The PDK used here is ASAP7 with modified .lib files: the timing, capacitance and power values were changed, while the .lef, .gds and wire RC files are unchanged. All results below are for the modified .lib, and differ from what the original PDK gives.

[config.mk]
export PLATFORM = asap7
export DESIGN_NAME = maxpool_sub_flat
export DESIGN_NICKNAME = d
export VERILOG_FILES = /design/src/rtl/maxpool_sub_if.sv /design/src/rtl/maxpool_sub.sv /design/src/flat_wrapper.sv
export SDC_FILE = /design/constraint.sdc
export NUM_CORES = 1
export LEC_CHECK = 0
export ABC_AREA = 1
export BUFFER_PORTS_ARGS = -buffer_cell BUFx2_ASAP7_75t_R
export CAP_MARGIN = 0
export CORE_ASPECT_RATIO = 1.2
export CORE_MARGIN = 1.2
export CORE_UTILIZATION = 51
export CORNER = TC
export CTS_CLUSTER_DIAMETER = 50
export DETAILED_ROUTE_END_ITERATION = 16
export PLACE_DENSITY = 0.78
export SYNTH_ARGS = -nofsm -noshare
export SYNTH_HDL_FRONTEND = slang
export SYNTH_SLANG_ARGS = --single-unit
export TC_NLDM_LIB_FILES = /design/modified/asap7sc7p5t_AO_RVT_TT_nldm_211120.lib /design/modified/asap7sc7p5t_INVBUF_RVT_TT_nldm_220122.lib /design/modified/asap7sc7p5t_OA_RVT_TT_nldm_211120.lib /design/modified/asap7sc7p5t_SIMPLE_RVT_TT_nldm_211120.lib /design/modified/asap7sc7p5t_SEQ_RVT_TT_nldm_220123.lib
[constraint.sdc]
# times in ps, capacitances in fF
create_clock -name clk -period 370 [get_ports clk]
set_input_delay 18.5 -clock clk [delete_from_list [all_inputs] [get_ports clk]]
set_output_delay 18.5 -clock clk [all_outputs]
set_load 5 [all_outputs]
[src/rtl/maxpool_sub_if.sv]
// Handshake bundle for the 2x2 max-pool stage: conv result strobe in, pooled entries out.
interface maxpool_sub_if #(
    parameter int DATAW = 20,
    parameter int ADDRW = 12
) ();
    logic               en;
    logic               convDone;
    logic [ADDRW-1:0]   convAddr;
    logic [DATAW-1:0]   convK0;
    logic [DATAW-1:0]   convK1;
    logic               poolValid;
    logic               poolReady;
    logic [ADDRW-3:0]   poolAddr;
    logic [DATAW-1:0]   poolK0;
    logic [DATAW-1:0]   poolK1;
    logic               frameDone;
    logic               seqErr;
    logic               ovfErr;

    // Environment side: conv block plus layer-1 writer.
    modport master (
        output en, convDone, convAddr, convK0, convK1, poolReady,
        input  poolValid, poolAddr, poolK0, poolK1, frameDone, seqErr, ovfErr
    );

    // Pooling stage side.
    modport slave (
        input  en, convDone, convAddr, convK0, convK1, poolReady,
        output poolValid, poolAddr, poolK0, poolK1, frameDone, seqErr, ovfErr
    );
endinterface

[src/rtl/maxpool_sub.sv]
// 2x2 / stride-2 max-pool stage behind the convolution block.
// Collects four conv strobes per window, keeps a signed running max per kernel,
// and pushes the pooled pair into a small first-word-fall-through FIFO.
//
//   state | meaning
//   ACC0  | waiting for window sample (r,c): load maxima and window address
//   ACC1  | waiting for (r,c+1): running max
//   ACC2  | waiting for (r+1,c): running max
//   ACC3  | waiting for (r+1,c+1): final max, push result
module maxpool_sub #(
    parameter int DATAW      = 20,
    parameter int ADDRW      = 12,
    parameter int FIFO_DEPTH = 2
) (
    input  logic          clk,
    input  logic          reset,
    maxpool_sub_if.slave  bus
);
    localparam logic [1:0] ACC0 = 2'd0;
    localparam logic [1:0] ACC1 = 2'd1;
    localparam logic [1:0] ACC2 = 2'd2;
    localparam logic [1:0] ACC3 = 2'd3;

    localparam int PAW  = ADDRW - 2;
    localparam int PTRW = (FIFO_DEPTH > 1) ? $clog2(FIFO_DEPTH) : 1;
    localparam int CNTW = PTRW + 1;

    logic [1:0]       quad_q, quad_d;
    logic [DATAW-1:0] max0_q, max0_d, max1_q, max1_d;
    logic [PAW-1:0]   win_q, win_d;
    logic [ADDRW-1:0] seq_q, seq_d;
    logic [ADDRW-1:0] exp_addr;
    logic             seq_err_q, seq_err_d;
    logic             ovf_err_q, ovf_err_d;
    logic [PTRW-1:0]  wr_q, wr_d, rd_q, rd_d;
    logic [CNTW-1:0]  cnt_q, cnt_d;
    logic [9:0]       out_cnt_q, out_cnt_d;

    logic [PAW-1:0]   addr_mem [FIFO_DEPTH];
    logic [DATAW-1:0] k0_mem   [FIFO_DEPTH];
    logic [DATAW-1:0] k1_mem   [FIFO_DEPTH];

    logic             strobe, push, do_push, pop, full, valid;
    logic [DATAW-1:0] res0, res1;

    // Signed max; a tie keeps the earlier (held) value.
    function automatic logic [DATAW-1:0] smax(input logic [DATAW-1:0] held,
                                              input logic [DATAW-1:0] cand);
        return ($signed(cand) > $signed(held)) ? cand : held;
    endfunction

    assign strobe = bus.en & bus.convDone;
    assign res0   = smax(max0_q, bus.convK0);
    assign res1   = smax(max1_q, bus.convK1);

    // Sequence index is {col[5:1], row[5:0], col[0]}, so a plain increment walks the
    // fixed input order and wraps after (63,63).
    assign exp_addr = {seq_q[6:1], seq_q[11:7], seq_q[0]};

    assign valid   = (cnt_q != '0);
    assign full    = (cnt_q == CNTW'(FIFO_DEPTH));
    assign pop     = valid & bus.poolReady;
    assign do_push = push & (!full | pop);

    // Window accumulator FSM; dropping en abandons any partial window.
    always_comb begin
        quad_d = quad_q;
        max0_d = max0_q;
        max1_d = max1_q;
        win_d  = win_q;
        push   = 1'b0;
        if (!bus.en) begin
            quad_d = ACC0;
        end else if (bus.convDone) begin
            case (quad_q)
                ACC0: begin
                    max0_d = bus.convK0;
                    max1_d = bus.convK1;
                    win_d  = {bus.convAddr[11:7], bus.convAddr[5:1]};
                    quad_d = ACC1;
                end
                ACC1: begin
                    max0_d = res0;
                    max1_d = res1;
                    quad_d = ACC2;
                end
                ACC2: begin
                    max0_d = res0;
                    max1_d = res1;
                    quad_d = ACC3;
                end
                ACC3: begin
                    push   = 1'b1;
                    quad_d = ACC0;
                end
                default: quad_d = ACC0;
            endcase
        end
    end

    // Expected-address tracker, sticky order error, FIFO pointers and pop counter.
    always_comb begin
        seq_d     = seq_q;
        seq_err_d = seq_err_q;
        ovf_err_d = ovf_err_q;
        wr_d      = wr_q;
        rd_d      = rd_q;
        cnt_d     = cnt_q;
        out_cnt_d = out_cnt_q;
        if (strobe) begin
            seq_d = seq_q + ADDRW'(1);
            if (bus.convAddr != exp_addr) seq_err_d = 1'b1;
        end
        if (push && full && !pop) ovf_err_d = 1'b1;
        if (do_push) wr_d = wr_q + PTRW'(1);
        if (pop) begin
            rd_d      = rd_q + PTRW'(1);
            out_cnt_d = out_cnt_q + 10'd1;
        end
        if (do_push && !pop)      cnt_d = cnt_q + CNTW'(1);
        else if (!do_push && pop) cnt_d = cnt_q - CNTW'(1);
    end

    // Control state registers with synchronous active-low reset.
    always_ff @(posedge clk) begin
        if (!reset) begin
            quad_q    <= ACC0;
            max0_q    <= '0;
            max1_q    <= '0;
            win_q     <= '0;
            seq_q     <= '0;
            seq_err_q <= 1'b0;
            ovf_err_q <= 1'b0;
            wr_q      <= '0;
            rd_q      <= '0;
            cnt_q     <= '0;
            out_cnt_q <= '0;
        end else begin
            quad_q    <= quad_d;
            max0_q    <= max0_d;
            max1_q    <= max1_d;
            win_q     <= win_d;
            seq_q     <= seq_d;
            seq_err_q <= seq_err_d;
            ovf_err_q <= ovf_err_d;
            wr_q      <= wr_d;
            rd_q      <= rd_d;
            cnt_q     <= cnt_d;
            out_cnt_q <= out_cnt_d;
        end
    end

    // FIFO storage; contents need no reset because the outputs are gated by valid.
    always_ff @(posedge clk) begin
        if (do_push) begin
            addr_mem[wr_q] <= win_q;
            k0_mem[wr_q]   <= res0;
            k1_mem[wr_q]   <= res1;
        end
    end

    assign bus.poolValid = valid;
    assign bus.poolAddr  = valid ? addr_mem[rd_q] : '0;
    assign bus.poolK0    = valid ? k0_mem[rd_q]   : '0;
    assign bus.poolK1    = valid ? k1_mem[rd_q]   : '0;
    assign bus.frameDone = pop & (out_cnt_q == 10'd1023);
    assign bus.seqErr    = seq_err_q;
    assign bus.ovfErr    = ovf_err_q;
endmodule

[src/flat_wrapper.sv]
// flat-port wrapper written by rule: the top's interface ports become plain ports
module maxpool_sub_flat 
#(
    parameter int DATAW      = 20,
    parameter int ADDRW      = 12,
    parameter int FIFO_DEPTH = 2
)
  (clk, reset, bus_en, bus_convDone, bus_convAddr, bus_convK0, bus_convK1, bus_poolReady, bus_poolValid, bus_poolAddr, bus_poolK0, bus_poolK1, bus_frameDone, bus_seqErr, bus_ovfErr);
  maxpool_sub_if #(.DATAW(DATAW), .ADDRW(ADDRW)) bus_i ();
  input  logic clk;
  input  logic reset;
  input wire logic [$bits(bus_i.en)-1:0] bus_en;
  input wire logic [$bits(bus_i.convDone)-1:0] bus_convDone;
  input wire logic [$bits(bus_i.convAddr)-1:0] bus_convAddr;
  input wire logic [$bits(bus_i.convK0)-1:0] bus_convK0;
  input wire logic [$bits(bus_i.convK1)-1:0] bus_convK1;
  input wire logic [$bits(bus_i.poolReady)-1:0] bus_poolReady;
  output wire logic [$bits(bus_i.poolValid)-1:0] bus_poolValid;
  output wire logic [$bits(bus_i.poolAddr)-1:0] bus_poolAddr;
  output wire logic [$bits(bus_i.poolK0)-1:0] bus_poolK0;
  output wire logic [$bits(bus_i.poolK1)-1:0] bus_poolK1;
  output wire logic [$bits(bus_i.frameDone)-1:0] bus_frameDone;
  output wire logic [$bits(bus_i.seqErr)-1:0] bus_seqErr;
  output wire logic [$bits(bus_i.ovfErr)-1:0] bus_ovfErr;
  assign bus_i.en = bus_en;
  assign bus_i.convDone = bus_convDone;
  assign bus_i.convAddr = bus_convAddr;
  assign bus_i.convK0 = bus_convK0;
  assign bus_i.convK1 = bus_convK1;
  assign bus_i.poolReady = bus_poolReady;
  assign bus_poolValid = bus_i.poolValid;
  assign bus_poolAddr = bus_i.poolAddr;
  assign bus_poolK0 = bus_i.poolK0;
  assign bus_poolK1 = bus_i.poolK1;
  assign bus_frameDone = bus_i.frameDone;
  assign bus_seqErr = bus_i.seqErr;
  assign bus_ovfErr = bus_i.ovfErr;
  maxpool_sub #(.DATAW(DATAW), .ADDRW(ADDRW), .FIFO_DEPTH(FIFO_DEPTH)) u_core (.clk(clk), .reset(reset), .bus(bus_i));
endmodule
[asap7_excerpts/config.mk]
# Excerpt of asap7/config.mk
# The design's config.mk overrides what is set with ?=.
export DONT_USE_CELLS          = *x1p*_ASAP7* *xp*_ASAP7*
export DONT_USE_CELLS          += SDF* ICG*
export MIN_ROUTING_LAYER       ?= M2
export MIN_CLK_ROUTING_LAYER   ?= M4
export MAX_ROUTING_LAYER       ?= M7
[asap7_excerpts/tech.lef]
# Excerpt of asap7/lef/asap7_tech_1x_201209.lef
LAYER M2
  TYPE ROUTING ;
  DIRECTION HORIZONTAL ;
  WIDTH 0.018 ;
  PITCH 0.045 0.036 ;
END M2
LAYER M3
  TYPE ROUTING ;
  DIRECTION VERTICAL ;
  PITCH 0.036 ;
  WIDTH 0.018 ;
END M3
LAYER M4
  TYPE ROUTING ;
  DIRECTION HORIZONTAL ;
  PITCH 0.048 ;
  WIDTH 0.024 ;
END M4
LAYER M5
  TYPE ROUTING ;
  DIRECTION VERTICAL ;
  PITCH 0.048 ;
  WIDTH 0.024 ;
END M5
LAYER M6
  TYPE ROUTING ;
  DIRECTION HORIZONTAL ;
  PITCH 0.064 ;
  WIDTH 0.032 ;
END M6
LAYER M7
  TYPE ROUTING ;
  DIRECTION VERTICAL ;
  PITCH 0.064 ;
  WIDTH 0.032 ;
  TYPE ROUTING ;
  DIRECTION VERTICAL ;
END M7
# Excerpt of asap7/lef/asap7sc7p5t_28_R_1x_220121a.lef
SITE asap7sc7p5t
  CLASS CORE ;
  SIZE 0.054 BY 0.270 ;
END asap7sc7p5t
[asap7_excerpts/setRC.tcl]
# Excerpt of asap7/setRC.tcl
# Resistance in kohm and capacitance in fF, per um of wire. Final timing uses extracted values instead.
set_layer_rc -layer M2 -resistance 4.62311E-02 -capacitance 1.84542E-01
set_layer_rc -layer M3 -resistance 3.63251E-02 -capacitance 1.53955E-01
set_layer_rc -layer M4 -resistance 2.03083E-02 -capacitance 1.89434E-01
set_layer_rc -layer M5 -resistance 1.93005E-02 -capacitance 1.71593E-01
set_layer_rc -layer M6 -resistance 1.18619E-02 -capacitance 1.76146E-01
set_layer_rc -layer M7 -resistance 1.25311E-02 -capacitance 1.47030E-01
set_wire_rc -signal -resistance 3.23151E-02 -capacitance 1.73323E-01
set_wire_rc -clock -resistance 5.13971E-02 -capacitance 1.44549E-01
[asap7_excerpts/modified/cells.lib]
/* Modified .lib (not the original ASAP7 values) */
/* An excerpt, not the whole library; the values are the modified ones that the flow read. It holds,
   for a selection of cell families, the type with the most total area after synthesis. Some cells
   of the worst setup path after synthesis are included. Delay tables are given for some arcs of
   that path, cut to the rows and columns near its slews and loads. Further tables are examples,
   with their first few index points only. Units and nominal conditions, the same in each file, are
   given once. Everything else is left out. */
/* /design/modified/asap7sc7p5t_AO_RVT_TT_nldm_211120.lib (modified) */
library (asap7sc7p5t_AO_RVT_TT_nldm_211120) {
  delay_model : table_lookup;
  capacitive_load_unit (1,ff);
  leakage_power_unit : "1pW";
  time_unit : "1ps";
  voltage_unit : "1V";
  nom_voltage : 0.7;
  lu_table_template (delay_template_7x7_x1) {
    variable_1 : input_net_transition;
    variable_2 : total_output_net_capacitance;
  }
  cell (AO21x1_ASAP7_75t_R) {
    area : 0.08748;
    leakage_power () {
      value : 226.893;
    }
    pin (Y) {
      direction : output;
      function : "(A1 * A2) + (B)";
      timing () {
        related_pin : "A1";
        timing_sense : positive_unate;
        timing_type : combinational;
        cell_rise (delay_template_7x7_x1) {
          index_1 ("5, 10");
          index_2 ("0.72, 1.44, 2.88");
          values ( \
            "18.5114, 22.1447, 28.7467", \
            "19.7414, 23.3729, 29.9689" \
          );
        }
      }
    }
    pin (A1) {
      direction : input;
      capacitance : 0.567145;
      rise_capacitance : 0.567145;
      fall_capacitance : 0.558429;
    }
    pin (A2) {
      direction : input;
      capacitance : 0.58142;
      rise_capacitance : 0.58142;
      fall_capacitance : 0.581002;
    }
    pin (B) {
      direction : input;
      capacitance : 0.582152;
      rise_capacitance : 0.5758;
      fall_capacitance : 0.582152;
    }
  }
}
/* /design/modified/asap7sc7p5t_INVBUF_RVT_TT_nldm_220122.lib (modified) */
library (asap7sc7p5t_INVBUF_RVT_TT_nldm_211120) {
  lu_table_template (delay_template_7x7_x1) {
    variable_1 : input_net_transition;
    variable_2 : total_output_net_capacitance;
  }
  cell (BUFx2_ASAP7_75t_R) {
    area : 0.0729;
    leakage_power () {
      value : 259.209;
    }
    pin (Y) {
      direction : output;
      function : "A";
      timing () {
        related_pin : "A";
        timing_sense : positive_unate;
        timing_type : combinational;
        cell_fall (delay_template_7x7_x1) {
          index_1 ("10, 20, 40");
          index_2 ("2.88, 5.76, 11.52");
          values ( \
            "28.3341, 34.7555, 46.5635", \
            "32.7193, 39.0589, 50.9914", \
            "40.7744, 47.221, 59.0765" \
          );
        }
      }
    }
    pin (A) {
      direction : input;
      capacitance : 0.454137;
      rise_capacitance : 0.454137;
      fall_capacitance : 0.454095;
    }
  }
  cell (INVx1_ASAP7_75t_R) {
    area : 0.04374;
    leakage_power () {
      value : 47.5777;
    }
    pin (Y) {
      direction : output;
      function : "!A";
      timing () {
        related_pin : "A";
        timing_sense : negative_unate;
        timing_type : combinational;
        cell_fall (delay_template_7x7_x1) {
          index_1 ("10, 20");
          index_2 ("1.44, 2.88, 5.76");
          values ( \
            "7.6197, 11.1276, 18.1119", \
            "10.0307, 13.8013, 20.7727" \
          );
        }
      }
    }
    pin (A) {
      direction : input;
      capacitance : 0.51454;
      rise_capacitance : 0.51454;
      fall_capacitance : 0.514307;
    }
  }
}
/* /design/modified/asap7sc7p5t_OA_RVT_TT_nldm_211120.lib (modified) */
library (asap7sc7p5t_OA_RVT_TT_nldm_211120) {
  lu_table_template (delay_template_7x7_x1) {
    variable_1 : input_net_transition;
    variable_2 : total_output_net_capacitance;
  }
  power_lut_template (power_template_7x7_x1) {
    variable_1 : input_transition_time;
    variable_2 : total_output_net_capacitance;
  }
  cell (OAI21x1_ASAP7_75t_R) {
    area : 0.11664;
    leakage_power () {
      value : 197.52;
    }
    pin (Y) {
      direction : output;
      function : "(!A1 * !A2) + (!B)";
      timing () {
        related_pin : "A1";
        timing_sense : negative_unate;
        timing_type : combinational;
        cell_rise (delay_template_7x7_x1) {
          index_1 ("5, 10, 20");
          index_2 ("0.72, 1.44, 2.88");
          values ( \
            "8.3686, 10.6769, 15.2581", \
            "9.59737, 11.9289, 16.539", \
            "12.1461, 14.5986, 19.2248" \
          );
        }
      }
      internal_power () {
        related_pin : "B";
        when : "(!A1 * A2)";
        rise_power (power_template_7x7_x1) {
          index_1 ("5, 10");
          index_2 ("0.72, 1.44, 2.88");
          values ( \
            "0.302614, 0.305865, 0.311087", \
            "0.2938, 0.299686, 0.301826" \
          );
        }
      }
    }
    pin (A1) {
      direction : input;
      capacitance : 1.07903;
      rise_capacitance : 1.07903;
      fall_capacitance : 1.06414;
    }
    pin (A2) {
      direction : input;
      capacitance : 0.923922;
      rise_capacitance : 0.923922;
      fall_capacitance : 0.923849;
    }
    pin (B) {
      direction : input;
      capacitance : 1.21317;
      rise_capacitance : 1.21109;
      fall_capacitance : 1.21317;
    }
  }
}
/* /design/modified/asap7sc7p5t_SIMPLE_RVT_TT_nldm_211120.lib (modified) */
library (asap7sc7p5t_SIMPLE_RVT_TT_nldm_211120) {
  lu_table_template (delay_template_7x7_x1) {
    variable_1 : input_net_transition;
    variable_2 : total_output_net_capacitance;
  }
  power_lut_template (power_template_7x7_x1) {
    variable_1 : input_transition_time;
    variable_2 : total_output_net_capacitance;
  }
  cell (AND3x1_ASAP7_75t_R) {
    area : 0.08748;
    leakage_power () {
      value : 131.996;
    }
    pin (Y) {
      direction : output;
      function : "(A * B * C)";
      timing () {
        related_pin : "A";
        timing_sense : positive_unate;
        timing_type : combinational;
        cell_rise (delay_template_7x7_x1) {
          index_1 ("5, 10, 20");
          index_2 ("0.72, 1.44, 2.88");
          values ( \
            "23.8745, 27.9973, 35.0481", \
            "25.2869, 29.4613, 36.4311", \
            "28.411, 32.4653, 39.5038" \
          );
        }
      }
    }
    pin (A) {
      direction : input;
      capacitance : 0.507189;
      rise_capacitance : 0.506628;
      fall_capacitance : 0.507189;
    }
    pin (B) {
      direction : input;
      capacitance : 0.475593;
      rise_capacitance : 0.475593;
      fall_capacitance : 0.465347;
    }
    pin (C) {
      direction : input;
      capacitance : 0.474969;
      rise_capacitance : 0.474969;
      fall_capacitance : 0.463778;
    }
  }
  cell (MAJx2_ASAP7_75t_R) {
    area : 0.13122;
    leakage_power () {
      value : 351.987;
    }
    pin (Y) {
      direction : output;
      function : "(A * B) + (A * C) + (B * C)";
      timing () {
        related_pin : "A";
        timing_sense : positive_unate;
        timing_type : combinational;
        cell_rise (delay_template_7x7_x1) {
          index_1 ("5, 10, 20");
          index_2 ("1.44, 2.88");
          values ( \
            "16.5729, 19.5138", \
            "17.7011, 20.6361", \
            "20.1749, 23.0984" \
          );
        }
      }
    }
    pin (A) {
      direction : input;
      capacitance : 0.460166;
      rise_capacitance : 0.459886;
      fall_capacitance : 0.460166;
    }
    pin (B) {
      direction : input;
      capacitance : 0.868337;
      rise_capacitance : 0.861453;
      fall_capacitance : 0.868337;
    }
    pin (C) {
      direction : input;
      capacitance : 0.738438;
      rise_capacitance : 0.738438;
      fall_capacitance : 0.737797;
    }
  }
  cell (NAND2x1_ASAP7_75t_R) {
    area : 0.08748;
    leakage_power () {
      value : 118.606;
    }
    pin (Y) {
      direction : output;
      function : "(!A) + (!B)";
    }
    pin (A) {
      direction : input;
      capacitance : 0.881263;
      rise_capacitance : 0.881263;
      fall_capacitance : 0.849034;
    }
    pin (B) {
      direction : input;
      capacitance : 0.881395;
      rise_capacitance : 0.88007;
      fall_capacitance : 0.881395;
    }
  }
  cell (NAND2x2_ASAP7_75t_R) {
    area : 0.1458;
    pin (Y) {
      direction : output;
      function : "(!A) + (!B)";
      timing () {
        related_pin : "A";
        timing_sense : negative_unate;
        timing_type : combinational;
        cell_rise (delay_template_7x7_x1) {
          index_1 ("10, 20, 40, 80");
          index_2 ("5.76, 11.52");
          values ( \
            "22.7701, 35.2873", \
            "26.7441, 39.2918", \
            "34.9738, 47.6535", \
            "47.7925, 63.5659" \
          );
        }
      }
    }
    pin (A) {
      direction : input;
      capacitance : 1.71062;
      rise_capacitance : 1.71062;
      fall_capacitance : 1.64431;
    }
    pin (B) {
      direction : input;
      capacitance : 1.81517;
      rise_capacitance : 1.81394;
      fall_capacitance : 1.81517;
    }
  }
  cell (NOR2x1_ASAP7_75t_R) {
    area : 0.08748;
    leakage_power () {
      value : 164.126;
    }
    pin (Y) {
      direction : output;
      function : "(!A * !B)";
      timing () {
        related_pin : "B";
        timing_sense : negative_unate;
        timing_type : combinational;
        cell_rise (delay_template_7x7_x1) {
          index_1 ("5, 10, 20, 40, 80");
          index_2 ("0.72, 1.44, 2.88, 5.76");
          values ( \
            "9.12412, 12.3908, 18.7231, 31.1302", \
            "10.7819, 14.1296, 20.3934, 32.8647", \
            "13.6285, 17.566, 24.0015, 36.5153", \
            "17.3999, 22.6594, 30.9253, 43.7865", \
            "22.0893, 29.2574, 40.2939, 57.5744" \
          );
        }
      }
      internal_power () {
        related_pin : "B";
        rise_power (power_template_7x7_x1) {
          index_1 ("5, 10, 20");
          index_2 ("0.72, 1.44, 2.88");
          values ( \
            "0.182465, 0.186041, 0.18861", \
            "0.17668, 0.182182, 0.183709", \
            "0.172708, 0.17564, 0.178898" \
          );
        }
      }
    }
    pin (A) {
      direction : input;
      capacitance : 0.931265;
      rise_capacitance : 0.896281;
      fall_capacitance : 0.931265;
    }
    pin (B) {
      direction : input;
      capacitance : 0.945977;
      rise_capacitance : 0.945977;
      fall_capacitance : 0.94368;
    }
  }
  cell (OR3x1_ASAP7_75t_R) {
    area : 0.08748;
    leakage_power () {
      value : 130.398;
    }
    pin (Y) {
      direction : output;
      function : "(A) + (B) + (C)";
      timing () {
        related_pin : "A";
        timing_sense : positive_unate;
        timing_type : combinational;
        cell_fall (delay_template_7x7_x1) {
          index_1 ("20, 40");
          index_2 ("1.44, 2.88");
          values ( \
            "29.9186, 35.241", \
            "34.9166, 40.2965" \
          );
        }
      }
    }
    pin (A) {
      direction : input;
      capacitance : 0.65066;
      rise_capacitance : 0.65066;
      fall_capacitance : 0.648353;
    }
    pin (B) {
      direction : input;
      capacitance : 0.608368;
      rise_capacitance : 0.595917;
      fall_capacitance : 0.608368;
    }
    pin (C) {
      direction : input;
      capacitance : 0.608683;
      rise_capacitance : 0.59507;
      fall_capacitance : 0.608683;
    }
  }
  cell (OR5x1_ASAP7_75t_R) {
    area : 0.11664;
    pin (Y) {
      direction : output;
      function : "(A) + (B) + (C) + (D) + (E)";
      timing () {
        related_pin : "B";
        timing_sense : positive_unate;
        timing_type : combinational;
        cell_fall (delay_template_7x7_x1) {
          index_1 ("5, 10, 20");
          index_2 ("0.72, 1.44, 2.88");
          values ( \
            "36.2621, 40.3266, 46.8705", \
            "37.2108, 41.2995, 47.8157", \
            "39.1206, 43.2135, 49.7366" \
          );
        }
      }
    }
    pin (A) {
      direction : input;
      capacitance : 0.568327;
      rise_capacitance : 0.568327;
      fall_capacitance : 0.566827;
    }
    pin (B) {
      direction : input;
      capacitance : 0.516634;
      rise_capacitance : 0.503972;
      fall_capacitance : 0.516634;
    }
    pin (C) {
      direction : input;
      capacitance : 0.514807;
      rise_capacitance : 0.501781;
      fall_capacitance : 0.514807;
    }
    pin (D) {
      direction : input;
      capacitance : 0.5155;
      rise_capacitance : 0.502745;
      fall_capacitance : 0.5155;
    }
    pin (E) {
      direction : input;
      capacitance : 0.556538;
      rise_capacitance : 0.54286;
      fall_capacitance : 0.556538;
    }
  }
  cell (XOR2x2_ASAP7_75t_R) {
    area : 0.16038;
    leakage_power () {
      value : 222.544;
    }
    pin (Y) {
      direction : output;
      function : "(A * !B) + (!A * B)";
      timing () {
        related_pin : "A";
        timing_sense : positive_unate;
        timing_type : combinational;
        when : "!B";
        cell_rise (delay_template_7x7_x1) {
          index_1 ("5, 10");
          index_2 ("1.44, 2.88, 5.76");
          values ( \
            "21.7255, 25.41, 31.7247", \
            "22.8632, 26.5452, 32.8598" \
          );
        }
      }
    }
    pin (A) {
      direction : input;
      capacitance : 0.966879;
      rise_capacitance : 0.881104;
      fall_capacitance : 0.966879;
    }
    pin (B) {
      direction : input;
      capacitance : 1.02063;
      rise_capacitance : 1.02063;
      fall_capacitance : 1.01255;
    }
  }
}
/* /design/modified/asap7sc7p5t_SEQ_RVT_TT_nldm_220123.lib (modified) */
library (asap7sc7p5t_SEQ_RVT_TT_nldm_220123) {
  lu_table_template (delay_template_7x7) {
    variable_1 : input_net_transition;
    variable_2 : total_output_net_capacitance;
  }
  power_lut_template (passive_power_template_7x1) {
    variable_1 : input_transition_time;
  }
  cell (DFFHQNx1_ASAP7_75t_R) {
    area : 0.2916;
    leakage_power () {
      value : 206.763;
    }
    pin (QN) {
      direction : output;
      function : "IQN";
      timing () {
        related_pin : "CLK";
        timing_sense : non_unate;
        timing_type : rising_edge;
        cell_fall (delay_template_7x7) {
          index_1 ("5, 10");
          index_2 ("0.72, 1.44");
          values ( \
            "49.4822, 55.1857", \
            "51.3775, 57.0795" \
          );
        }
      }
    }
    pin (CLK) {
      direction : input;
      capacitance : 0.360799;
      rise_capacitance : 0.360595;
      fall_capacitance : 0.360799;
      internal_power () {
        when : "(!D * !QN)";
        fall_power (passive_power_template_7x1) {
          index_1 ("5, 10");
          values ( \
            "0.361517, 0.359355" \
          );
        }
      }
    }
    pin (D) {
      direction : input;
      capacitance : 0.424705;
      rise_capacitance : 0.424705;
      fall_capacitance : 0.422337;
    }
    ff (IQN,IQNN) {
      clocked_on : "CLK";
      next_state : "!D";
    }
  }
}
The following results are with the modified .lib, not the original.
# Word-level counts from Yosys, hierarchy flattened
# Memory sizes are Yosys's and may differ from the RTL's. A register that Yosys moved wholly into a read port is not among the register bits.
# Index checks and enable logic that the tools add are counted.
# W data, S select, Z words.
# classes
n_addsub	6
magnitude_cmp	2
n_eq_ne	6
mux	21
bitwise_logic	5
reduce_logical	16
# ops
operator	count
$mux W20	4
$pmux W20 S2	2
$gt A20 B20 Y1	2
$add A12 B1 Y12 const B	1
$ne A12 B12 Y1	1
$mux W1	11
$add A10 B1 Y10 const B	1
$eq A10 B10 Y1 const B	1
$mux W10	1
$pmux W2 S4	1
$eq A2 B2 Y1 const B	3
$reduce_and A3 Y1	2
$reduce_bool A2 Y1	3
$and A1 B1 Y1	4
$logic_and A1 B1 Y1	4
$mux W2	2
$reduce_and A2 Y1	2
$logic_not A1 Y1	3
$add A1 B1 Y1 const B	2
$add A2 B1 Y2 const B	1
$eq A2 B1 Y1 const B	1
$logic_not A2 Y1	1
$reduce_or A2 Y1	1
$sub A2 B1 Y2 const B	1
$or A1 B1 Y1	1
# word_totals
ff_bits	80
ramBits	100
wordCells	70
n_memories	3
# mem_list
memory	words	width	rd	rd_ports_with_merged_regs	wr	line	text
u_core.k0_mem	2	20	1	1	1	maxpool_sub.sv:40	logic [DATAW-1:0] k0_mem [FIFO_DEPTH];
u_core.k1_mem	2	20	1	1	1	maxpool_sub.sv:41	logic [DATAW-1:0] k1_mem [FIFO_DEPTH];
u_core.addr_mem	2	10	1	1	1	maxpool_sub.sv:39	logic [PAW-1:0] addr_mem [FIFO_DEPTH];

# Logic depth before layout (Yosys ltp)
# depth
word_depth	9
depth_mapped	14
ltp_nobuf	12

# Least setup slack after synthesis
# OpenSTA, ideal clock, no wires.
# synth_path
kind	reg2out
from	register u_core.cnt_q[1]
to	output bus_frameDone
arrival_ps	299.8
setup_slack_ps	51.7
path_stages_with_launch	11
path_buffers	1
cell_sequence	DFFHQNx1 BUFx2 NAND2x2 NAND2x2 OR3x1 NOR2x1 INVx1 NOR2x1 INVx1 OR5x1 NOR2x1
# synth_via
elab_chain_cells	3
# synth_lines
element	line	text
start, declared	maxpool_sub.sv:36	logic [CNTW-1:0] cnt_q, cnt_d;
start signal, assigned	maxpool_sub.sv:148	cnt_q <= cnt_d;
$reduce_bool A2 Y1	maxpool_sub.sv:60	assign valid = (cnt_q != '0);
net bus_poolValid	flat_wrapper.sv:18	output wire logic [$bits(bus_i.poolValid)-1:0] bus_poolValid;
$and A1 B1 Y1	maxpool_sub.sv:62	assign pop = valid & bus.poolReady;
$and A1 B1 Y1	maxpool_sub.sv:166	assign bus.frameDone = pop & (out_cnt_q == 10'd1023);
end, declared	flat_wrapper.sv:22	output wire logic [$bits(bus_i.frameDone)-1:0] bus_frameDone;
# The timed path passes the listed nets, and every way through them passes these cells.

# Final worst setup path
# layout_path
from	register u_core.cnt_q[0]
to	output bus_frameDone
# layout_via
elab_chain_cells	3
# layout_lines
element	line
$reduce_bool A2 Y1	maxpool_sub.sv:60
$and A1 B1 Y1	maxpool_sub.sv:62
$and A1 B1 Y1	maxpool_sub.sv:166
# No other way between the ends.

# The excerpt's cells in the synthesized netlist
# synth_cell_usage
cell_type	count	total_area_um2
DFFHQNx1	181	52.780
OAI21x1	166	19.362
NOR2x1	154	13.472
AO21x1	117	10.235
NAND2x1	113	9.885
INVx1	201	8.792
BUFx2	58	4.228
XOR2x2	18	2.887
AND3x1	25	2.187
OR3x1	16	1.400
NAND2x2	7	1.021
MAJx2	6	0.787
OR5x1	6	0.700
types not in the excerpt (20)	256	30.880
all cells	1324	158.616

# Worst setup path after synthesis, arc by arc
# OpenSTA, ideal clock, no wires.
# synth_path_start
kind	reg2out
launch_clock_arrival_ps	0.0
# synth_arcs
cell_type	pins	edges	input_slew_ps	fanout	output_load_fF	arc_delay_ps
DFFHQNx1	CLK->QN	rise->fall	0.0	1	0.45	45.5
BUFx2	A->Y	fall->fall	17.9	8	5.04	36.6
NAND2x2	A->Y	fall->rise	26.1	3	7.69	33.5
NAND2x2	B->Y	rise->fall	46.5	9	5.83	26.8
OR3x1	A->Y	fall->fall	32.4	3	2.29	36.2
NOR2x1	B->Y	fall->rise	20.3	1	0.51	12.6
INVx1	A->Y	rise->fall	14.6	3	2.33	11.0
NOR2x1	B->Y	fall->rise	14.0	2	1.08	13.7
INVx1	A->Y	rise->fall	19.5	4	2.53	12.8
OR5x1	B->Y	fall->fall	15.6	1	0.94	39.5
NOR2x1	B->Y	fall->rise	16.1	1	5.00	31.8
# synth_path_end
arrival_ps	299.8
required_time_ps	351.5
setup_slack_ps	51.7

The following results are with the modified .lib, not the original.
==> metrics.txt <==
status complete, but fails checks; failing checks negative setup slack; WS Path Type reg2out; setup slack after layout -12.4 ps; Sinks on Clock Net 181; Port Buffers 110; HPWL Detailed 2.13 mm; leakage power ~250 nW; Initial Utilization 52.3%; total power ~1.0 mW; area grow syn2layout 15.8%; slew margin rel. 30.3%; top-level I/O count 111; Post-DP Area 165 µm²; Syn Nets 1,381; largest cells by area after synthesis DFFHQNx1, OAI21x1, NOR2x1, AO21x1, NAND2x1; row cnt 70; area of the multi-input gates 89.2 µm²; share of the synthesized area in the top cell type 33.3%; Syn Area/Cell 0.120 µm²; Placer Congestion 0.548; critical path required time roughly 350 ps; Syn. warnings 1; skew final ~7.3 ps; hold crit path type in2reg; Worst setup EP type output pin; worst-margin pin slew around 220 ps; height of the die 21.7 µm; Tcrit/Tclk final 103%; synth unique cells 33; sequential cell area 52.8 µm²; startpoint types flop; clock slew at reported path FFs ~21 ps; Hold Path Cell Cnt 4; DR pass1 iterations 4; PD cells 5480 nW/µm²; R2R depth 10; Final Hold Fails 0; mapped cell area 159 µm²; nets@finish 1,601; fin crit period 382 ps; CTS H-tree lvls 4; Iter 0 DRT Violations 169; Synth Register Bits 181; core area 303 µm²; Max Cap Viol 0; vias per cell slightly above 7; vias in the first global route 11,400; Bufs on Longest Clock Path 2; vias post-DR about 12,000; die area 402 µm²; Fill cells 1,606; Worst Path Arrival 364 ps; ANT nets after route 0; wire per inst just under 2 µm; VDD IR-drop max 0.00251 V; DR DRC count 0; RSZ-0062 raised after global routing yes; first-pass GRT wire length 5.41 mm; Final Cell Area about 180 µm²; most common cell after layout, fill and taps aside BUFx2; proportion of layout cells with a drive suffix above 1 30.5%; GR Overflow Total 0; Final Setup Violations 1; TritonCTS clock tree built; clock latency on the worst-skew pair 102 ps; Slew Limit Fails 0; Die X 18.5 µm; sequential share of the synthesized area 33.3%; Peak Freq between 2000 and 3000 MHz; r2r setup slk 6 ps; leading area contributor after synthesis DFFHQNx1; largest net degree at the start of global routing 55; drt total wl about 3.4 mm; most frequent cells in the layout BUFx2, INVx1, DFFHQNx1; clk root buf BUFx4; ANT cells 0; Total GRT Usage about 10%; Cells after Synth 1,324; cts bufs inserted 17; worst-path fanout max 2
-- cell usage after synthesis (all sizes together) --
library cell / instances
AOI21: 47
AND2: 4
AO21: 157
OA21: 42
BUF: 80
OAI21: 166
XNOR2: 9
NOR3: 3
NOR2: 161
AO22: 52
NAND2: 120
DFFHQN: 181
AND3: 25
OA211: 12
OR4: 2
INV: 205
OR3: 16
XOR2: 20
OAI22: 4
MAJ: 6
OR5: 6
OR2: 6
-- layer usage --
metal  global-route usage (%)  share of wire, %  wire length, µm  vias to the layer above
M7                          0                 0                0                        -
M1                          -                 -                -                     4753
M6                          0                 0                0                        0
M2                       22.5                37             1230                     6574
M4                       2.40               8.9              298                       82
M5                       2.23               2.6               87                        0
M3                       21.6                52             1740                      577
-- registers in the layout (all words and copies together) (netlist names), named ones only --
| signal | flops |
|---|---|
| u_core.quad_q | 2 |
| u_core.addr_mem | 20 |
| u_core.wr_q | 1 |
| u_core.seq_q | 12 |
| u_core.win_q | 10 |
| u_core.max1_q | 20 |
| u_core.bus.ovfErr | 1 |
| u_core.rd_q | 1 |
| u_core.bus.seqErr | 1 |
| u_core.cnt_q | 2 |
| u_core.out_cnt_q | 10 |
| u_core.k1_mem | 40 |
| u_core.max0_q | 20 |
| u_core.k0_mem | 40 |
-- worst paths after layout --
check | to | start
setup reg to reg | u_core.k1_mem[1][9] | u_core.cnt_q[0]
hold / removal | u_core.bus.seqErr | reset
setup / recovery | bus_frameDone | u_core.cnt_q[0]
hold reg to reg | u_core.bus.seqErr | u_core.bus.seqErr
-- cell families (layout without fill, tap and decap cells) --
group                    after synthesis  count (layout)  synth area share, %
XOR/XNOR                              29              29                 2.95
AO/OA/AOI/OAI                        480             480                 32.9
AND/OR/NAND/NOR                      343             343                 19.9
flip-flops                           181             181                 33.3
buffers and inverters                285             518                 10.5
adder cells (fa/ha/maj)                6               6                0.496
-- cell type report --
| type | instances | share of cell area (%) |
|---|---|---|
| clock buffers | 23 | 2.79 |
| clock inverters | 9 | 0.555 |
| inverters | 205 | 4.94 |
| multi-input cells | 858 | 48.6 |
| flip-flops and latches | 181 | 28.7 |
| well taps | 140 | 2.22 |
| repair buffers | 281 | 12.2 |
-- metrics by stage --
stage	worst slack (ps)	std cells	TNS, ps	utilization [%]	hold WS, ps
floorplan	51.7	1324	0	-	31.1
global placement	27.7	1513	0	54.6	54.2
detailed placement	24.3	1513	0	54.6	54.3
CTS	-14.0	1685	-14.0	60.2	0.243
global route	-28.0	1697	-535	60.6	0.432
finish	-12.4	1697	-12.4	60.6	5.12
-- power by group --
group	internal [mW]	total [mW]	switching [mW]
clock network	0.223	0.415	0.191
registers	0.379	0.393	0.0146
logic	0.0735	0.199	0.126
total	0.675	1.01	0.332
-- what timing repair did --
item,4_1_cts,5_1_grt
endpoints found under the hold margin,158,7
pin swaps,4,2
setup buffers,10,5
hold buffers,130,7
resized for setup,23,12
setup endpoints to repair,51,67
-- worst max-delay path, cell delays in order (launching register included) --
cell and delay [ps]:
DFFHQNx2 73, NAND2x2 21, NAND2x2 12, OR3x1 29, NOR2x1 13, INVx1 10, NOR2x1 17, INVx2 8
OR5x1 35, NOR2x1 15, BUFx6f 27
Power figures use the tool's default switching activity.
